===== config.mk =====
export PLATFORM = ihp-sg13g2
export DESIGN_NAME = rst_seq
export DESIGN_NICKNAME = d
export VERILOG_FILES = /design/src/rtl/rst_seq.sv
export SDC_FILE = /design/constraint.sdc
export NUM_CORES = 1
export LEC_CHECK = 0
export CORE_MARGIN = 20
export CORE_UTILIZATION = 30
export CTS_CLUSTER_SIZE = 6
export DETAILED_ROUTE_END_ITERATION = 10
export DONT_BUFFER_PORTS = 1
export SLEW_MARGIN = 10
export SYNTH_ARGS = -nofsm -noshare
export SYNTH_HDL_FRONTEND = slang
export SYNTH_SLANG_ARGS = --single-unit

===== constraint.sdc =====
create_clock -name rst_seq_clk_i -period 1.26 [get_ports rst_seq_clk_i]
set_clock_uncertainty 0.1 [all_clocks]
set_input_delay 0.063 -clock rst_seq_clk_i [delete_from_list [all_inputs] [get_ports rst_seq_clk_i]]
set_output_delay 0.063 -clock rst_seq_clk_i [all_outputs]
set_load 0.005 [all_outputs]

===== src/rtl/rst_seq.sv =====
// rst_seq: staggered per-domain reset sequencer with sync release, stretch and software restart
module rst_seq #(
   parameter int CHANNELS    = 4,
   parameter int SYNC_STAGES = 2,
   parameter int STRETCH     = 16,
   parameter int STAGGER     = 4
) (
   input  logic                rst_seq_clk_i,
   input  logic                rst_seq_rst_i,
   input  logic                rst_seq_sw_req_i,
   input  logic [CHANNELS-1:0] rst_seq_hold_i,
   output logic [CHANNELS-1:0] rst_seq_rst_o,
   output logic                rst_seq_done_o,
   output logic                rst_seq_cause_o
);
   localparam int CW = $clog2(STRETCH + 1);
   localparam int SW = $clog2(STAGGER + 1);
   localparam int KW = (CHANNELS > 1) ? $clog2(CHANNELS) : 1;

   if (CHANNELS < 1 || CHANNELS > 16) begin : g_bad_channels
      $error("rst_seq: CHANNELS must be 1..16");
   end
   if (SYNC_STAGES < 2) begin : g_bad_sync
      $error("rst_seq: SYNC_STAGES must be >= 2");
   end
   if (STRETCH < 1) begin : g_bad_stretch
      $error("rst_seq: STRETCH must be >= 1");
   end
   if (STAGGER < 1) begin : g_bad_stagger
      $error("rst_seq: STAGGER must be >= 1");
   end

   typedef enum logic [1:0] {ST_SYNC, ST_STRETCH, ST_RELEASE, ST_RUN} state_t;

   state_t                 state_q;
   logic [SYNC_STAGES-1:0] sync_q;
   logic [SYNC_STAGES-1:0] sync_d;
   logic [CW-1:0]          cnt_q;
   logic [SW-1:0]          stg_q;
   logic [KW-1:0]          k_q;
   logic [CHANNELS-1:0]    rst_q;
   logic                   done_q;
   logic                   cause_q;
   logic                   rel_ok;

   assign sync_d = {sync_q[SYNC_STAGES-2:0], 1'b1};
   assign rel_ok = ((state_q == ST_STRETCH && cnt_q == '0) || (state_q == ST_RELEASE && stg_q == '0))
                   && !rst_seq_hold_i[k_q];

   // Sequencer: sync release, stretch, staggered per-channel release, software restart
   always_ff @(posedge rst_seq_clk_i or negedge rst_seq_rst_i) begin
      if (!rst_seq_rst_i) begin
         state_q <= ST_SYNC;
         sync_q  <= '0;
         cnt_q   <= '0;
         stg_q   <= '0;
         k_q     <= '0;
         rst_q   <= '1;
         done_q  <= 1'b0;
         cause_q <= 1'b0;
      end else begin
         sync_q <= sync_d;
         if (state_q != ST_SYNC && rst_seq_sw_req_i) begin
            state_q <= ST_STRETCH;
            cnt_q   <= CW'(STRETCH - 1);
            k_q     <= '0;
            rst_q   <= '1;
            done_q  <= 1'b0;
            cause_q <= 1'b1;
         end else begin
            case (state_q)
               ST_SYNC: if (sync_d[SYNC_STAGES-1] && !sync_q[SYNC_STAGES-1]) begin
                  state_q <= ST_STRETCH;
                  cnt_q   <= CW'(STRETCH - 1);
                  k_q     <= '0;
               end
               ST_STRETCH: if (cnt_q != '0) cnt_q <= cnt_q - 1'b1;
               else begin
                  state_q <= ST_RELEASE;
                  stg_q   <= '0;
               end
               ST_RELEASE: if (stg_q != '0) stg_q <= stg_q - 1'b1;
               default: done_q <= 1'b1;
            endcase
            if (rel_ok) begin
               rst_q[k_q] <= 1'b0;
               stg_q      <= SW'(STAGGER - 1);
               if (k_q == KW'(CHANNELS - 1)) state_q <= ST_RUN;
               else k_q <= k_q + 1'b1;
            end
         end
      end
   end

   assign rst_seq_rst_o   = rst_q;
   assign rst_seq_done_o  = done_q;
   assign rst_seq_cause_o = cause_q;
endmodule


# Word-level counts from Yosys, hierarchy flattened
# Index checks and enable logic that the tools add are counted.
[totals]
regBits = 20
in_bits = 7
out_inout_bits = 6
word_cells = 72
[op_classes]
add_sub_neg = 3
magnitude_cmp = 2
n_eq_ne = 8
mux = 27
bitwise = 3
reduce_logical = 21
[ops]
columns = ["operator", "n"]
rows = [
  ["2-to-1 mux 2 bit", 10],
  ["2-to-1 mux 5 bit", 3],
  ["case mux 5 bit (2 select lines)", 1],
  ["2-to-1 mux 3 bit", 3],
  ["nonzero test 3 bit", 3],
  ["2-to-1 mux 4 bit", 2],
  ["logical AND 1 bit", 6],
  ["inequality test 3 bit, second input constant", 2],
  ["case mux 3 bit (2 select lines)", 1],
  ["zero test 5 bit", 1],
  ["nonzero test 5 bit", 1],
  ["subtractor 5 x 1 -> 5 bit, second input constant", 1],
  ["bitwise AND 4 bit", 1],
  ["equality test 2 bit, second input constant", 2],
  ["2-to-1 mux 1 bit", 4],
  ["NOT 4 bit", 1],
  ["case mux 2 bit (2 select lines)", 1],
  ["AND reduction 4 bit", 1],
  ["nonzero test 2 bit", 2],
  ["zero test 3 bit", 1],
  ["less-than comparator 2 x 3 -> 1 bit, second input constant", 1],
  ["inequality test 3 x 1 -> 1 bit, second input constant", 1],
  ["inequality test 3 x 2 -> 1 bit, second input constant", 1],
  ["AND reduction 3 bit", 1],
  ["other kinds (12)", 13],
]

# Logic depth before layout (Yosys ltp)
# Gate-level depths: netlist of the first run.
[logic_depth]
word_depth = 8
ltp_mapped = 6
mapped_depth_nobuf = 5

# Worst setup path before layout of the first run
# Ideal clock, no wire load.
[synth_timing]
kind = "register to register"
start = "register cnt_q[0]"
end = "register k_q[0]"
setup_time_ps = 118
arrival_ps = 907
required_time_ps = 1042
setup_slack_ps = 135
stages_incl_launch_ff = 6
path_buffers = 0
synth_period_minus_slack_ps = 1125
cell_sequence = "dfrbpq_1 > nor4_2 > nand3b_1 > a21oi_2 > or2_2 > and3_1"
[synth_via]
elab_chain_len = 6
[synth_lines]
columns = ["item", "line", "rtl"]
rows = [
  ["from (decl)", "38", "logic [CW-1:0] cnt_q;"],
  ["from (signal assigned)", "65", "cnt_q <= CW'(STRETCH - 1);"],
  ["from (signal assigned)", "74", "cnt_q <= CW'(STRETCH - 1);"],
  ["from (signal assigned)", "77", "ST_STRETCH: if (cnt_q != '0) cnt_q <= cnt_q - 1'b1;"],
  ["zero test 5 bit", "47", "assign rel_ok = ((state_q == ST_STRETCH && cnt_q == '0) || (state_q == ST_RELEASE && stg_q == '0))"],
  ["logical AND 1 bit", "47", ""],
  ["logical OR 1 bit", "47", ""],
  ["logical AND 1 bit", "48", "&& !rst_seq_hold_i[k_q];"],
  ["2-to-1 mux 2 bit", "85", "if (rel_ok) begin"],
  ["2-to-1 mux 2 bit", "63", "if (state_q != ST_SYNC && rst_seq_sw_req_i) begin"],
  ["to (signal assigned)", "89", "else k_q <= k_q + 1'b1;"],
  ["to (decl)", "40", "logic [KW-1:0] k_q;"],
]
# No other way between the ends.
# A chain may end at the register's enable or synchronous reset.

# Worst setup path after layout of the first run
[layout_timing]
start = "register k_q[0]"
end = "register stg_q[1]"
[layout_via]
elab_chain_len = 6
elab_cells_between_ends = 9
classes_between = "2 x eq/ne; 3 x mux; 4 x reduce/logical"
[layout_lines]
columns = ["item", "line", "rtl"]
rows = [
  ["binary-select mux 1 bit (select 2 bit) *", "48", ""],
  ["2-to-1 mux 1 bit (not written as such) *", "48", ""],
  ["zero test 1 bit *", "48", ""],
  ["logical AND 1 bit *", "48", ""],
  ["inequality test 3 x 2 -> 1 bit (no source line), or another cell as far along", "n/a", ""],
  ["AND reduction 4 bit (no source line)", "n/a", ""],
  ["to (signal assigned)", "82", "ST_RELEASE: if (stg_q != '0) stg_q <= stg_q - 1'b1;"],
  ["to (signal assigned)", "87", "stg_q <= SW'(STAGGER - 1);"],
  ["to (decl)", "39", "logic [SW-1:0] stg_q;"],
]
# Every way passes the cells marked *; elsewhere a longest branch is shown, timed or not. The select of a mux whose other input is x is not followed.

==> run summary, run 1 <==
=====================================================================================
Drt first-iter violations ..............................................           33
Count of placed standard cells in the final layout, fillers left out ...          111
Clock sinks ............................................................           20
Achievable clock frequency .............................................      826 MHz
Drt drc ................................................................            0
Cell area after placement .............................................. 0.00171 mm^2
Final worst hold slack .................................................     0.112 ns
CP Buf/Inv Count .......................................................            1
Data arrival time of the worst path ....................................      1.17 ns
Worst reg-to-reg path cell count .......................................            6
Fin. max-slew vios .....................................................            0
Worst skew pair latency ................................................      0.19 ns
Sequential share of the synthesized area ...............................        56.9%
Synth warn .............................................................            1
Mean post-synth cell area ..............................................    17.6 um^2
Pin slew with the least headroom to its limit ..........................     0.266 ns
Worst-case setup slack after placement .................................    0.0646 ns
Top_reg_cell synth ..................................................... sg13g2_dfrbpq_1
Most numerous cell on the critical path ................................ sg13g2_o21ai_1
Top Family by Delay on Critical Path ................................... multiplexers
Static Leakage .........................................................     0.226 uW
Pin count of the biggest net entering global routing ...................           21
Clock buffer count from CTS ............................................            5
Path category of the worst min-delay check .............................   reg -> reg
Clock-pin slew of the registers on the worst-case setup and hold paths .      0.04 ns
Post-synthesis instance total ..........................................           98
Register-to-Register Setup Slack .......................................      0.05 ns
TritonCTS clock tree ...................................................         done
Post-detail-place hpwl .................................................      1870 um
Proportion of layout cells with a drive suffix above 1 .................        9.91%
Status ................................................................. finished, final reports clean
Mapped cell area ....................................................... 0.00172 mm^2
Top Ports ..............................................................           13
Final Hold Viols .......................................................            0
Area of the core ....................................................... 0.00541 mm^2
Iteration count of the initial detailed-routing pass ...................            4
Antenna violations before repair .......................................            0
Max-fanout violation count .............................................            0
ANT cells ..............................................................            0
Aggregate global routing overflow ......................................            0
Number of flip-flops and latches in the synthesized netlist ............           20
Worst reg2reg path endpoint ............................................     stg_q[1]
Area added between synthesis and finish ................................        8.96%
Depth of the CTS H-tree ................................................            2
Number of distinct library cells after synthesis .......................           24
Cell with the largest stage delay on the worst path .................... sg13g2_mux4_1
Share of Yosys cell area claimed by the top area cell type .............        56.9%
Die outline area .......................................................  0.0134 mm^2
Worst vdd rail ir drop .................................................     13600 uV
Post-route ant nets ....................................................            0
Final GP Congestion ....................................................        0.513
Mean routed wirelength per cell ........................................      24.3 um
Finished layout cell area .............................................. 0.00188 mm^2
Main area contributors after synthesis ................................. sg13g2_dfrbpq_1 57%, sg13g2_o21ai_1 6.8%, sg13g2_a21oi_1 4.7%
Time the final worst path needs with I/O delays and setup ..............      1.21 ns
Number of global-route vias before repair ..............................          708
Final-report setup violation count .....................................            0
Filler cell count ......................................................          360
Total power per unit cell area .........................................  665 mW/mm^2
Global-route usage over all layers .....................................        2.91%
Syn Nets ...............................................................          105
Data required time at the worst endpoint ...............................      1.22 ns
Global-route wire length before repair .................................      4260 um
Row count ..............................................................           19
Worst slew margin ......................................................        89.4%
Chip Width .............................................................       116 um
Clock Path Buffers .....................................................            2
Number of max-cap violations ...........................................            0
Largest stage delay on the critical path ...............................      0.30 ns
Element type at the critical path end ..................................         flop
Vertical die dimension .................................................       116 um
Effective utilization at floorplan .....................................        31.8%
Number of nets in the layout ...........................................          120
Buffer cell driving the clock tree root ................................ sg13g2_buf_4
Total wirelength of the detailed-routed design .........................      2700 um
Inserted tap cell count ................................................            0
Most frequent cell after synthesis ..................................... sg13g2_dfrbpq_1
Area leader, netlist ................................................... sg13g2_dfrbpq_1
CP cell instances ...................................................... mux4_1, buf_1, nor2b_1, nor3_1, o21ai_1, o21ai_1
Number of vias per cell ................................................         6.23
Peak fanout along the critical path ....................................            8
End point of the worst hold path .......................................    sync_q[1]
Type of the worst setup path ...........................................   reg -> reg
Cell count of the worst hold path ......................................            0
Vias ...................................................................          692
Kind of start point of the critical path ...............................         flop
Top cells by count, synth .............................................. 20 x sg13g2_dfrbpq_1, 13 x sg13g2_o21ai_1, 11 x sg13g2_nor2_1
Count of input and output buffers ......................................            0
Beginning of the worst hold path .......................................    sync_q[0]
R2r startpoint .........................................................       k_q[0]
Worst setup margin .....................................................    0.0497 ns
Share of the clock period used by the worst path .......................        96.1%
Placed insts ...........................................................           98
=====================================================================================
final cells by class:
cell class	instances	area, um^2	share of cell area, %
clock buffers	5	72.6	3.87
inverters	8	43.5	2.32
tie cells	1	7.26	0.387
repair buffers	9	92.5	4.93
multi-input cells	68	677	36.1
flip-flops and latches	20	983	52.4
layer usage:
| metal | share of wire, % | track usage (%) | wire [um] |
|---|---|---|---|
| Metal2 | 48 | 6.09 | 1300 |
| Metal3 | 51 | 5.57 | 1390 |
| Metal4 | 0.19 | 0 | 5 |
| Metal5 | 0 | 0 | 0 |
cell families (layout without fill, tap and decap cells):
group / after synthesis / after routing / share of synthesized area (%)
simple gates: 39 / 39 / 20.8
mux: 2 / 2 / 3.37
other cells: 1 / 1 / 0.422
buf+inv: 9 / 22 / 3.37
flops: 20 / 20 / 56.9
compound gates: 27 / 27 / 15.2
registers in the layout (all words and copies together) (netlist names):
register / cells
k_q: 2
cnt_q: 5
state_q: 2
stg_q: 3
rst_seq_rst_o: 4
sync_q: 2
rst_seq_cause_o: 1
rst_seq_done_o: 1
placed cells by master, fill, tap and decap left out, drive strengths merged:
cell          n
and2          2
a21o          2
or2           3
nand2b        4
dfrbpq       20
mux2          1
nor3          2
a21oi        10
nor4          1
or4           1
dlygate4sd3   3
nand3b        3
buf          11
and3          1
nand3         2
mux4          1
inv           8
nor2b         3
tiehi         1
nand2         6
o21ai        13
nor2         11
a22oi         2
power breakdown:
part           switching [uW]  internal (uW)
Sequential               24.3            881
Combinational            34.8           29.8
Clock                     131            146
Total                     191           1060
through the flow:
| step | power (uW) | TNS [ns] | util, % |
|---|---|---|---|
| floorplan | 946 | 0 | - |
| global placement | 957 | 0 | 31.7 |
| detailed placement | 959 | 0 | 31.7 |
| CTS | 1250 | 0 | 33.9 |
| global route | 1290 | -0.0239 | 34.7 |
| finish | 1250 | 0 | 34.7 |
worst max-delay path by stage:
stage                     slack, ns          endpoint  cells past startpoint      from
after floorplan                0.13            k_q[0]                      5  cnt_q[0]
after global placement         0.11          stg_q[0]                      6  cnt_q[0]
after detailed placement       0.06  rst_seq_rst_o[3]                      4    k_q[0]
after CTS                      0.04  rst_seq_rst_o[3]                      4    k_q[0]
after global routing          -0.02  rst_seq_rst_o[3]                      5  cnt_q[1]
final                          0.05          stg_q[1]                      6    k_q[0]
timing repair:
item | in CTS | in global routing
setup buffers | 0 | 2
endpoints found under the setup margin | 0 | 3
gates resized for setup | 0 | 2
hold buffers | 3 | 0
hold endpoints to repair | 27 | 0
Note: power is estimated with default switching activity, not from simulation.
==> run 2: changes to the inputs <==
CORE_ASPECT_RATIO = 0.7   (was unset)
clock period = 1 ns   (was 1.26 ns; I/O delays follow)
==> run summary, run 2 (synthesized netlist as in run 1, its figures left out) <==
=====================================================================================
Iteration count of the initial detailed-routing pass ...................            4
Number of nets in the layout ...........................................          139
Part of the power in the clock network .................................        24.5%
Chip Width .............................................................       131 um
Largest stage delay on the critical path ...............................      0.19 ns
Total wirelength of the detailed-routed design .........................      2960 um
Final GP Congestion ....................................................        0.473
Global-route usage over all layers .....................................        3.11%
Global-route wire length before repair .................................      4620 um
Placed insts ...........................................................          118
Kind of start point of the critical path ...............................         flop
Worst setup margin .....................................................    -0.147 ns
Switching power ........................................................       271 uW
Total power per unit cell area .........................................  796 mW/mm^2
Worst skew pair latency ................................................      0.19 ns
Largest register FFs ...................................................            5
Number of global-route vias before repair ..............................          792
Final worst hold slack .................................................     0.113 ns
Pin count of the biggest net entering global routing ...................           21
Static Leakage .........................................................     0.220 uW
Share of the clock period used by the worst path .......................         115%
Antenna violations before repair .......................................            0
Aggregate global routing overflow ......................................            0
Clock Path Buffers .....................................................            2
Worst-case setup slack after placement .................................    -0.149 ns
Post-route ant nets ....................................................            0
Utilization after layout ...............................................        37.9%
Element type at the critical path end ..................................         flop
Most frequent standard cell in the layout excluding fill and tap cells . sg13g2_buf_1
Reg with most FFs ......................................................        cnt_q
Area of the core ....................................................... 0.00546 mm^2
Final Hold Viols .......................................................            0
Net Sw Frac ............................................................        16.5%
Inserted tap cell count ................................................            0
Effective utilization at floorplan .....................................        31.5%
Count of input and output buffers ......................................            0
Failing checks ......................................................... setup timing
Combinational group share of total power ...............................         7.2%
Internal power component ...............................................      1380 uW
Cell with the largest stage delay on the worst path .................... sg13g2_dfrbpq_2
Data arrival time of the worst path ....................................      1.11 ns
Die outline area .......................................................  0.0135 mm^2
Clock-pin slew of the registers on the worst-case setup and hold paths .      0.04 ns
ANT cells ..............................................................            0
Worst vdd rail ir drop .................................................      4480 uV
Post-detail-place hpwl .................................................      2120 um
Data required time at the worst endpoint ...............................      0.97 ns
Clock sinks ............................................................           20
Proportion of layout cells with a drive suffix above 1 .................        16.5%
Vias ...................................................................          779
Top Ports ..............................................................           13
Vertical die dimension .................................................       103 um
Area added between synthesis and finish ................................        20.2%
Max-fanout violation count .............................................            0
Clock buffer count from CTS ............................................            5
Drt drc ................................................................            0
Status ................................................................. complete, but fails checks
Fin. max-slew vios .....................................................            0
Path category of the worst min-delay check .............................   reg -> reg
Number of max-cap violations ...........................................            0
Unrepaired setup endpoints after global routing ........................          yes
Depth of the CTS H-tree ................................................            2
Drt first-iter violations ..............................................           33
Time the final worst path needs with I/O delays and setup ..............      1.15 ns
Count of placed standard cells in the final layout, fillers left out ...          133
Number of vias per cell ................................................         5.86
Sequential Power Share .................................................        68.3%
Pin slew with the least headroom to its limit ..........................     0.237 ns
Buffer cell driving the clock tree root ................................ sg13g2_buf_4
Worst slew margin ......................................................        90.6%
Achievable clock frequency .............................................      872 MHz
Commonest cells after routing, fill and taps aside ..................... 26 x sg13g2_buf_1, 18 x sg13g2_dfrbpq_1, 13 x sg13g2_o21ai_1, 9 x sg13g2_nor2_1
CP cell instances ...................................................... nor4_2, nand3b_1, a21oi_2, nand3_1, buf_1, o21ai_1
Mean routed wirelength per cell ........................................      22.2 um
Row count ..............................................................           16
Type of the worst setup path ...........................................   reg -> reg
Final-report setup violation count .....................................           15
Peak fanout along the critical path ....................................            5
TritonCTS clock tree ...................................................         done
=====================================================================================
run 2: cell count changes in the layout (fill, tap and decap cells not counted), sizes merged:
cell	change
buf	+23
dlygate4sd2	+1
dlygate4sd3	-2
run 2: cell type report:
| type | count | area (um^2) |
|---|---|---|
| multi-input cells | 68 | 709 |
| tie cells | 1 | 7.26 |
| repair buffers | 28 | 230 |
| inverters | 8 | 45.4 |
| clock buffers | 8 | 94.3 |
| fillers | 349 | 3390 |
| flip-flops and latches | 20 | 983 |
run 2: through the flow:
| stage | instance area (um^2) | power (uW) | setup TNS [ns] |
|---|---|---|---|
| after CTS | 2020 | 1650 | -1.22 |
| after global placement | 1870 | 1230 | -0.423 |
| after detailed placement | 1870 | 1230 | -1.09 |
| after floorplan | 1730 | 1200 | -0.564 |
| final | 2070 | 1650 | -1.50 |
| after global routing | 2070 | 1700 | -2.35 |
run 2: path summary, 6_finish.rpt:
check                           cells past startpoint  slack, ns           from    endpoint
worst min register to register                      0       0.11      sync_q[0]   sync_q[1]
worst max register to register                      6      -0.15       cnt_q[1]  state_q[0]
worst max-delay path                                6      -0.15       cnt_q[1]  state_q[0]
worst min-delay path                                0       0.11      sync_q[0]   sync_q[1]
max in group asynchronous                           3       0.10  rst_seq_rst_i  state_q[0]
min in group asynchronous                           2       0.40  rst_seq_rst_i  state_q[1]
run 2: critical path: cells and delay by family (launching register included):
kind            cells  cell delay [ns]
compound gates      2             0.17
buf+inv             1             0.10
flops               1             0.19
simple gates        3             0.47
run 2: per-layer routing:
metal	vias to the layer above	global-route usage (%)	wire, um
Metal1	420	-	-
Metal2	351	7.86	1610
Metal3	8	4.98	1310
Metal4	0	0	31
Metal5	-	0	0
run 2: what timing repair did:
item / 4_1_cts / 5_1_grt
endpoints found under the setup margin: 15 / 17
gates resized for setup: 2 / 10
hold endpoints to repair: 27 / 0
pin swaps: 8 / 6
setup buffers: 2 / 2
hold buffers: 2 / 0
run 2: power by group through the flow:
stage          clock network, uW  logic [uW]  registers (uW)
2_1_floorplan                  0        52.0            1140
3_3_place_gp                   0        95.8            1140
3_5_place_dp                   0        97.2            1140
4_1_cts                      413         115            1130
5_1_grt                      445         133            1130
6_report                     403         119            1130
==> run 3: changes to the inputs <==
CORE_ASPECT_RATIO = 1.25   (was 0.7)
CORE_MARGIN = unset   (was 20)
==> run summary, run 3 (synthesized netlist as in run 1, its figures left out) <==
=====================================================================================
Number of nets in the layout ...........................................          142
Worst vdd rail ir drop .................................................      4820 uV
Largest register FFs ...................................................            5
Final worst hold slack .................................................    0.0188 ns
Pin count of the biggest net entering global routing ...................           21
Status ................................................................. complete, but fails checks
Worst setup margin .....................................................   -0.0866 ns
Inserted tap cell count ................................................            0
Global-route wire length before repair .................................      4930 um
Clock-pin slew of the registers on the worst-case setup and hold paths .      0.04 ns
Worst skew pair latency ................................................      0.19 ns
Commonest cells after routing, fill and taps aside ..................... 30 x sg13g2_buf_1, 15 x sg13g2_dfrbpq_1, 13 x sg13g2_o21ai_1, 7 x sg13g2_inv_1
Vertical die dimension .................................................       120 um
Row count ..............................................................           22
Data required time at the worst endpoint ...............................      0.97 ns
Iteration count of the initial detailed-routing pass ...................            4
Path category of the worst min-delay check .............................    in -> reg
Filler cell count ......................................................          371
Element type at the critical path end ..................................         flop
Type of the worst setup path ...........................................   reg -> reg
Failing checks ......................................................... setup timing
Effective utilization at floorplan .....................................        30.8%
ANT cells ..............................................................            0
Number of max-cap violations ...........................................            0
Top routing layer used .................................................       Metal4
Final Hold Viols .......................................................            0
Static Leakage .........................................................     0.224 uW
Post-route ant nets ....................................................            0
Worst slew margin ......................................................        91.2%
Global-route usage over all layers .....................................        3.82%
Reg with most FFs ......................................................        cnt_q
Achievable clock frequency .............................................      920 MHz
Total power per unit cell area .........................................  779 mW/mm^2
Count of input and output buffers ......................................            0
Final GP Congestion ....................................................        0.443
Mean routed wirelength per cell ........................................      22.4 um
Depth of the CTS H-tree ................................................            2
Kind of start point of the critical path ...............................         flop
Aggregate global routing overflow ......................................            0
Post-detail-place hpwl .................................................      2120 um
Proportion of layout cells with a drive suffix above 1 .................        21.3%
Time the final worst path needs with I/O delays and setup ..............      1.09 ns
Routed Metal3 length ...................................................      1150 um
Final-report setup violation count .....................................           14
Area of the core ....................................................... 0.00559 mm^2
Die outline area .......................................................  0.0123 mm^2
TritonCTS clock tree ...................................................         done
Clock Path Buffers .....................................................            2
Max-fanout violation count .............................................            0
Chip Width .............................................................       103 um
Most frequent standard cell in the layout excluding fill and tap cells . sg13g2_buf_1
Unrepaired setup endpoints after global routing ........................          yes
Data arrival time of the worst path ....................................      1.06 ns
Pin slew with the least headroom to its limit ..........................     0.222 ns
Area added between synthesis and finish ................................        22.8%
Fin. max-slew vios .....................................................            0
Metal2 layer wirelength in the final routing ...........................      1830 um
Buffer cell driving the clock tree root ................................ sg13g2_buf_4
TNS Setup ..............................................................    -0.641 ns
Number of global-route vias before repair ..............................          804
Antenna violations before repair .......................................            0
Drt drc ................................................................            0
Number of vias per cell ................................................         5.90
Peak fanout along the critical path ....................................            6
Clock buffer count from CTS ............................................            5
Vias ...................................................................          803
Clock sinks ............................................................           20
Drt first-iter violations ..............................................           79
Total wirelength of the detailed-routed design .........................      3050 um
Share of the clock period used by the worst path .......................         109%
Top Ports ..............................................................           13
Routed length on Metal4 ................................................        63 um
=====================================================================================
-- run 3: worst max-delay path, stage by stage, from the launching register on --
cell	delay [ns]
sg13g2_dfrbpq_2	0.19
sg13g2_nor4_2	0.16
sg13g2_nand3b_1	0.15
sg13g2_a21oi_2	0.14
sg13g2_or2_2	0.12
sg13g2_and3_1	0.11
-- run 3: path summary, 6_finish.rpt --
path / to / cells past startpoint / from / slack, ns
max: k_q[0] / 5 / cnt_q[1] / -0.09
min: state_q[0] / 4 / rst_seq_sw_req_i / 0.02
max reg2reg: k_q[0] / 5 / cnt_q[1] / -0.09
min reg2reg: sync_q[1] / 0 / sync_q[0] / 0.11
max in group asynchronous: rst_seq_rst_o[2] / 3 / rst_seq_rst_i / 0.10
min in group asynchronous: state_q[0] / 2 / rst_seq_rst_i / 0.41
-- run 3: power by group --
group	total [uW]	switching (uW)	internal (uW)
clock network	401	183	217
logic	119	66.6	52.1
registers	1130	19.3	1110
total	1650	269	1380
-- run 3: area by class of cell --
cell class | instances | area (um^2) | share of cell area, %
timing repair buffer | 31 | 245 | 11.6
sequential | 20 | 989 | 46.8
multi-input combinational | 68 | 733 | 34.7
tie | 1 | 7.26 | 0.343
clock buffer | 8 | 94.3 | 4.46
inverter | 8 | 45.4 | 2.15
-- run 3: timing repair --
item,in CTS,in global routing
setup endpoints to repair,16,16
setup buffers,3,2
endpoints found under the hold margin,27,0
pin swaps,14,4
hold buffers,2,0
gates resized for setup,10,8
-- run 3: routing by layer --
layer	vias to the layer above	track usage, %
Metal1	425	-
Metal2	364	11.3
Metal3	14	4.95
Metal4	0	0
Metal5	-	0
-- run 3: stage by stage --
| step | instances | setup slack (ns) | total power (uW) | utilization [%] | area [um^2] |
|---|---|---|---|---|---|
| after floorplan | 98 | -0.120 | 1200 | - | 1730 |
| after global placement | 118 | -0.0814 | 1230 | 33.4 | 1870 |
| after detailed placement | 118 | -0.0952 | 1230 | 33.4 | 1870 |
| after CTS | 131 | -0.0889 | 1650 | 36.7 | 2050 |
| after global routing | 136 | -0.188 | 1710 | 37.8 | 2110 |
| final | 136 | -0.0866 | 1650 | 37.8 | 2110 |
